===== src/rtl/song_fifo_player.sv =====
// ============================================================================
// Module   : song_fifo_player
// Brief    : Song FIFO reader; holds each note word for NOTE_TICKS cycles
//            and drives the tone synthesizer.
// Revision : 1.0 - initial release
// ============================================================================
`default_nettype none

module song_fifo_player #(
  parameter int DATA_W     = 15,
  parameter int NOTE_TICKS = 25000000,
  parameter int CNT_W      = 25
) (
  input  logic              clk,
  input  logic              rst,
  input  logic              play_i,
  input  logic              fifo_empty_i,
  input  logic [DATA_W-1:0] fifo_dout_i,
  input  logic              fifo_valid_i,
  output logic              fifo_rd_en_o,
  output logic [DATA_W-1:0] note_freq_o,
  output logic              note_active_o,
  output logic              note_start_o,
  output logic              song_done_o
);

  typedef enum logic [1:0] {
    S_IDLE  = 2'd0,
    S_FETCH = 2'd1,
    S_WAIT  = 2'd2,
    S_PLAY  = 2'd3
  } state_t;

  localparam logic [CNT_W-1:0] C_LOAD = CNT_W'(NOTE_TICKS - 1);

  state_t              state_q, state_d;
  logic [CNT_W-1:0]    cnt_q, cnt_d;
  logic [DATA_W-1:0]   freq_q, freq_d;
  logic                start_q, start_d;
  logic                done_q, done_d;
  logic                active_q, active_d;

  always_comb begin
    state_d = state_q;
    cnt_d   = cnt_q;
    freq_d  = freq_q;
    start_d = 1'b0;
    done_d  = 1'b0;
    case (state_q)
      S_IDLE: begin
        if (play_i && !fifo_empty_i) state_d = S_FETCH;
      end
      S_FETCH: state_d = S_WAIT;
      // WAIT ignores play so a word already read is never dropped
      S_WAIT: begin
        if (fifo_valid_i) begin
          freq_d  = fifo_dout_i;
          cnt_d   = C_LOAD;
          start_d = 1'b1;
          state_d = S_PLAY;
        end else begin
          state_d = S_IDLE;
        end
      end
      S_PLAY: begin
        if (play_i) begin
          if (cnt_q != '0) begin
            cnt_d = cnt_q - 1'b1;
          end else if (!fifo_empty_i) begin
            state_d = S_FETCH;
          end else begin
            state_d = S_IDLE;
            freq_d  = '0;
            done_d  = 1'b1;
          end
        end
      end
      default: state_d = S_IDLE;
    endcase
    // Registered so it lines up with note_freq and the pause level
    active_d = (state_d != S_IDLE) && play_i && (freq_d != '0);
  end

  always_ff @(posedge clk or posedge rst) begin
    if (rst) begin
      state_q  <= S_IDLE;
      cnt_q    <= '0;
      freq_q   <= '0;
      start_q  <= 1'b0;
      done_q   <= 1'b0;
      active_q <= 1'b0;
    end else begin
      state_q  <= state_d;
      cnt_q    <= cnt_d;
      freq_q   <= freq_d;
      start_q  <= start_d;
      done_q   <= done_d;
      active_q <= active_d;
    end
  end

  assign fifo_rd_en_o  = (state_q == S_FETCH);
  assign note_freq_o   = freq_q;
  assign note_active_o = active_q;
  assign note_start_o  = start_q;
  assign song_done_o   = done_q;

endmodule

`default_nettype wire


===== config.mk =====
export PLATFORM = ihp-sg13g2
export DESIGN_NAME = song_fifo_player
export DESIGN_NICKNAME = d
export VERILOG_FILES = /design/src/rtl/song_fifo_player.sv
export SDC_FILE = /design/constraint.sdc
export NUM_CORES = 1
export LEC_CHECK = 0
export BUFFER_PORTS_ARGS = -buffer_cell sg13g2_buf_2
export CELL_PAD_IN_SITES_DETAIL_PLACEMENT = 2
export CELL_PAD_IN_SITES_GLOBAL_PLACEMENT = 2
export CORE_UTILIZATION = 38
export CTS_CLUSTER_DIAMETER = 80
export DETAILED_ROUTE_END_ITERATION = 8
export GPL_TIMING_DRIVEN = 0
export PLACE_DENSITY_LB_ADDON = 0.1
export REMOVE_ABC_BUFFERS = 1
export SYNTH_ARGS = -nofsm -noshare
export SYNTH_HDL_FRONTEND = slang
export SYNTH_SLANG_ARGS = --single-unit

===== constraint.sdc =====
create_clock -name clk -period 1.6 [get_ports clk]
set_input_delay 0.16 -clock clk [delete_from_list [all_inputs] [get_ports clk]]
set_output_delay 0.16 -clock clk [all_outputs]
set_load 0.01 [all_outputs]

==> results of run 1 <==
[layout make-up]
cell class	count	area, um^2
inverters	26	141.5
multi-input cells	167	1773
clock buffers	9	130.6
fillers	721	5866
repair buffers	64	547.9
flip-flops and latches	45	2205
clock inverters	3	16.33
[how the worst min path moves through the flow]
stage,endpoint,cells past startpoint
2_1_floorplan,note_active_o$_DFF_PP0_,2
6_report,note_active_o$_DFF_PP0_,3
3_3_place_gp,cnt_q[15]$_DFFE_PP0P_,2
4_1_cts,note_active_o$_DFF_PP0_,3
3_5_place_dp,cnt_q[15]$_DFFE_PP0P_,2
5_1_grt,note_freq_o[2]$_DFF_PP0_,3
[through the flow]
stage / std cells / hold slack, ps
floorplan: 238 / 251.0
global placement: 276 / 299.3
detailed placement: 297 / 297.2
CTS: 312 / 103.7
global route: 314 / 103.7
finish: 314 / 106.8
[sequential cells by signal (all words and copies together), names as in the netlist]
register and flops:
note_freq_o 15, state_q 2, cnt_q 25, song_done_o 1, note_start_o 1, note_active_o 1
[power groups by stage]
| stage | clock network, mW | registers (mW) | logic (mW) |
|---|---|---|---|
| 2_1_floorplan | 0 | 2.10 | 0.435 |
| 3_3_place_gp | 0 | 2.11 | 0.779 |
| 3_5_place_dp | 0 | 2.11 | 0.860 |
| 4_1_cts | 0.498 | 2.09 | 0.869 |
| 5_1_grt | 0.546 | 2.13 | 0.983 |
| 6_report | 0.478 | 2.09 | 0.858 |
[routing by layer]
metal	up-vias	wire length (um)	GRT usage, %
Metal1	1067	-	-
Metal3	11	4353	11.10
Metal2	971	5135	17.61
Metal5	-	0	0
Metal4	0	38	0
[cell usage in the layout, fill, tap and decap left out, drive strengths merged, types with 10 or more instances in the layout]
cell type	synthesis	layout
nor2	10	10
inv	26	29
a21oi	12	12
nor3	12	12
a21o	14	14
buf	9	73
nor4	17	17
dfrbpq	45	45
nand2	11	11
o21ai	27	27
a22oi	17	17
[worst register-to-register path: cells and delay by family, from the launching register on]
| kind | cells | stage delay, ps |
|---|---|---|
| AND/OR/NAND/NOR | 3 | 610 |
| multiplexers | 1 | 130 |
| flip-flops | 1 | 240 |
| buffers and inverters | 1 | 220 |
| AO/OA/AOI/OAI | 1 | 160 |
[repair_timing]
action	4_1_cts	5_1_grt
pin swaps	1	2
setup buffers	3	2
cloned	0	0
resized for setup	1	5
setup endpoints to repair	27	39
[kinds of logic (layout without fill, tap and decap cells)]
| group | count (synthesis) | in the layout | synth area share, % |
|---|---|---|---|
| muxes | 5 | 5 | 2.166 |
| xor gates and xnor gates | 1 | 1 | 0.3465 |
| buffers and inverters | 35 | 102 | 5.414 |
| and+or+nand+nor | 89 | 89 | 21.66 |
| DFF | 45 | 45 | 52.63 |
| AOI/OAI and AO/OA | 72 | 72 | 17.79 |
==> out/metrics.cfg, run 1 <==
[place]
port_buffers=38
dpl-instance-area_um2=4601
post-place-ws_ps=-107.3
place.gp.congestion=0.4845
dp_hpwl_um=7313

[critical_path]
worstReg2RegStart=cnt_q[16]$_DFFE_PP0P_
r2r_slack_ps=120
crit_fanout=8
worst_setup_path_end_kind=register
crit_path_start_kind=register
rr_worst_depth=6
startpoint=cnt_q[16]$_DFFE_PP0P_
crit_buf_inv=1
required_ps=1720
worstPathCellList=nor4_2, nand4_1, o21ai_1, buf_1, nor2_1, mux2_1
critical_path_arrival_ps=1600
slowest_stage=nor4_2
cpPeakStageDelay_ps=280
cp.depth=6
rr_endpoint=cnt_q[9]$_DFFE_PP0P_
crit_type=register to register
cp-endpoint=cnt_q[9]$_DFFE_PP0P_
cpLargestDelayFamily=simple AND/OR/NAND/NOR gates

[clock_tree]
cts_made_buffers=9
cts_tree=built
cts_num_sinks=45
holdBufCountCts=0
clock_latency_ps=240
clock_path_buffers=2
cts_root_buf=buf_4
path_clk_slew_ps=50
h-tree-depth=3

[synth]
synth.area.top_cells=dfrbpq_1 (53%), o21ai_1 (5.8%), a22oi_1 (4.4%), a21o_1 (4.2%), inv_1 (3.4%)
synth_commonest_cells=dfrbpq_1 (45), o21ai_1 (27), inv_1 (26)
yosys_warnings=1
yosysTopAreaCell=dfrbpq_1
postSynthAreaPerCell_um2=16.96
synth-seq-cells=45
synth_top_area_share_pct=52.63
synth_area_um2=4189
syn-instance-count=247
seq_area_frac_synth_pct=52.63
synth_most_common_cell=dfrbpq_1
synth_cell_types=29
synth_flop_cell=dfrbpq_1

[power]
p_total_mw=3.426
ir_worst_vdd_v=0.004631
p_clk_share_pct=13.9
p_comb_share_pct=25.1
power_density_nw_per_um2=711.8
p_seq_share_pct=61.0
power.net_switching_mw=0.9653
p_int_mw=2.460
swShare_pct=28.17
leakage_nw=376.7

[routing]
dr.first_iter.drc_count=110
drtPass1Iterations=4
wirelength_um=9527
drc_errors=0
vias=2049
post_drt_wl_per_cell_um=30.34
drt.antenna.violating_nets=0
viasPerCell=6.525

[floorplanning]
start_util_pct=39.23
fp.dieW_um=140
ios=39
die_area_um2=19600
dieHeight_um=140
fp.coreArea_um2=10680
num_rows=27
nWellTaps=0

[timing]
drv_fanout=0
finalCriticalPeriod_ps=1481
fin_skew_ps=6.827
fin_crit_sh_pct=92.54
slew_headroom_pct=85.66
finalSetupTns_ps=0
layout_setup_ws_ps=119.3
fmax_ghz=0.6754
hold_violations=0
tightest_slew_ps=359.5
maxSlewViolCount=0
finalSetupViolCount=0

[layout]
area_growth_syn_to_layout_pct=14.90
diodes=0
finalNetCount=333
fin_area_um2=4814
fin_util_pct=45.07
drive_gt1_share_pct=18.79

[global_route]
grt_pass1_vias=2279
grt_overflow_total=0
grt_max_degree=9
antenna_found_initial=0
grt_pass1_wl_um=15310
track_usage_pct=6.985

[min_path]
worstHoldStart=fifo_dout_i[13]
hp-class=input pin to register

[outcome]
status=finished clean

[flow_run]
max_cap_violations=0

Note: power is estimated with default switching activity, not from simulation.
==> inputs of run 2 (changes only) <==
--- a/config.mk
+++ b/config.mk
@@ -15,3 +15,3 @@
 export PLACE_DENSITY_LB_ADDON = 0.1
-export REMOVE_ABC_BUFFERS = 1
+export SLEW_MARGIN = 20
 export SYNTH_ARGS = -nofsm -noshare
==> constraint.sdc (replaced) <==
create_clock -name clk -period 1.6 [get_ports clk]
set_input_delay 0.24 -clock clk [delete_from_list [all_inputs] [get_ports clk]]
set_output_delay 0.24 -clock clk [all_outputs]
set_load 0.01 [all_outputs]
==> run 2 against run 1 <==
  * Critical path depth rose by 2
  * Highest routed layer unchanged
  * Largest cell class unchanged
  * Non-clock buffer count is 12 higher
  * Critical endpoint is now note_freq_o[10]$_DFF_PP0_
  * Sequential cell count unchanged
==> out/metrics.cfg, run 2 (synthesis gave the netlist of run 1 again) <==
[floorplanning]
fp.dieW_um=140  ; unchanged
dieHeight_um=140  ; unchanged
fp.coreArea_um2=10680  ; unchanged
nWellTaps=0  ; unchanged
ios=39  ; unchanged
die_area_um2=19600  ; unchanged
start_util_pct=39.23  ; unchanged
num_rows=27  ; unchanged

[layout]
fin_cells=326  ; +3.8%
fin_util_pct=46.31  ; +1.2 points
top_register=cnt_q
layout_common_cells=buf_2 (43), dfrbpq_1 (43), buf_1 (31)
fillCellCount=727  ; +0.83%
finalNetCount=345  ; +3.6%
largest_register_ffs=25  ; unchanged
drive_gt1_share_pct=20.86  ; +2.1 points
regArea_um2=2208  ; +0.16%
area_growth_syn_to_layout_pct=18.06
fin_area_um2=4946  ; +2.8%
multi_input_area_um2=1796  ; +1.3%
diodes=0  ; unchanged

[timing]
hold_ws_ps=199.3  ; +92.51 ps
finalCriticalPeriod_ps=1504  ; +23.28 ps
fmax_ghz=0.6649  ; -1.5%
slew_headroom_pct=84.74  ; -0.92 points
fin_skew_ps=6.867  ; +0.03981 ps
tightest_slew_ps=382.6  ; +23.15 ps
finalSetupTns_ps=0  ; unchanged
maxSlewViolCount=0  ; unchanged
drv_fanout=0  ; unchanged
fin_crit_sh_pct=94.00  ; +1.5 points
finalSetupViolCount=0  ; unchanged
hold_violations=0  ; unchanged
layout_setup_ws_ps=96.07  ; -23.28 ps

[routing]
wl_metal2_um=5477  ; +6.7%
drtPass1Iterations=4  ; unchanged
viasPerCell=6.586  ; +0.93%
wirelength_um=9989  ; +4.8%
drt.antenna.violating_nets=0  ; unchanged
post_drt_wl_per_cell_um=30.64  ; +0.99%
vias=2147  ; +4.8%
drc_errors=0  ; unchanged
wl_metal4_um=121  ; +220%
wl_metal3_um=4389  ; +0.83%
dr.first_iter.drc_count=113  ; +2.7%

[clock_tree]
path_clk_slew_ps=50  ; about the same
h-tree-depth=3  ; unchanged
cts_num_sinks=45  ; unchanged
cts_made_buffers=9  ; unchanged
cts_tree=built
holdBufCountCts=0  ; unchanged
clock_path_buffers=2  ; unchanged
cts_root_buf=buf_4
clock_latency_ps=230  ; about the same

[global_route]
grt_pass1_vias=2357  ; +3.4%
track_usage_pct=7.212  ; +0.23 points
grt_max_degree=9  ; unchanged
grt_pass1_wl_um=15960  ; +4.3%
grt_overflow_total=0  ; unchanged
antenna_found_initial=0  ; unchanged

[power]
swShare_pct=28.48  ; +0.30 points
p_clk_share_pct=13.4  ; -0.5 points
p_seq_share_pct=59.9  ; -1.1 points
power_density_nw_per_um2=708.8  ; -0.41%
power.net_switching_mw=0.9983  ; +3.4%
p_int_mw=2.507  ; +1.9%
leakage_nw=368.0  ; -2.3%
p_comb_share_pct=26.7  ; +1.6 points
ir_worst_vdd_v=0.006588  ; +42%
p_total_mw=3.506  ; +2.3%

[min_path]
worstHoldStart=fifo_dout_i[13]
hp-class=input pin to register

[critical_path]
crit_fanout=8  ; unchanged
crit_path_start_kind=register
worstReg2RegStart=cnt_q[16]$_DFFE_PP0P_
crit_type=register to register
critical_path_arrival_ps=1610  ; about the same
worst_setup_path_end_kind=register
startpoint=cnt_q[16]$_DFFE_PP0P_
required_ps=1710  ; about the same

[place]
port_buffers=38  ; unchanged
dp_hpwl_um=7701  ; +5.3%
post-place-ws_ps=-316.8  ; -209.4 ps
dp_cells=301  ; +1.3%
dpl-instance-area_um2=4650  ; +1.1%
place.gp.congestion=0.4861  ; +0.33%

[flow_run]
max_cap_violations=0  ; unchanged

[outcome]
status=finished clean

[synth]
synth.net_count=267

run 2: cell types whose count changed in the layout (fill, tap and decap cells not counted), sizes merged:
cell  previous run  this run
buf             73        85
run 2: metal layers:
layer	track usage (%)	share of wire [%]	vias to the layer above
Metal5	0	0	-
Metal4	0	1.2	0
Metal3	11.33	44	34
Metal2	18.35	55	1019
Metal1	-	-	1094
run 2: repair_timing:
action,in CTS,in global routing
setup endpoints to repair,26,28
pin swaps,4,4
endpoints found under the hold margin,0,0
gates resized for setup,6,8
setup buffers,3,10
run 2: layout make-up:
| cell class | instances | area share, % |
|---|---|---|
| sequential | 45 | 44.64 |
| multi-input combinational | 167 | 36.32 |
| timing repair buffer | 67 | 11.48 |
| inverter | 26 | 2.861 |
| clock buffer | 9 | 2.641 |
| buffer | 9 | 1.724 |
| clock inverter | 3 | 0.3302 |
run 2: path summary, 6_finish.rpt:
kind                                                  end  slack (ps)  cells after the start
worst min-delay path              note_active_o$_DFF_PP0_         200                      3
worst max register to register  note_freq_o[10]$_DFF_PP0_         100                      8
worst min register to register      cnt_q[15]$_DFFE_PP0P_         320                      2
worst max-delay path            note_freq_o[10]$_DFF_PP0_         100                      8
min in group asynchronous            cnt_q[9]$_DFFE_PP0P_         450                      3
max in group asynchronous            cnt_q[8]$_DFFE_PP0P_         750                      4
run 2: worst max-delay path, cell delays in order (launching register included):
cell,delay (ps)
dfrbpq_1,250
nor4_2,240
buf_1,130
and4_1,220
a21oi_2,100
buf_1,110
buf_1,160
a22oi_1,130
inv_1,50
run 2: power groups by stage:
stage | logic (mW) | registers [mW] | clock network [mW]
after global routing | 1.06 | 2.14 | 0.528
final | 0.934 | 2.10 | 0.470
after detailed placement | 0.904 | 2.12 | 0
after global placement | 0.831 | 2.11 | 0
after CTS | 0.926 | 2.10 | 0.487
after floorplan | 0.473 | 2.10 | 0
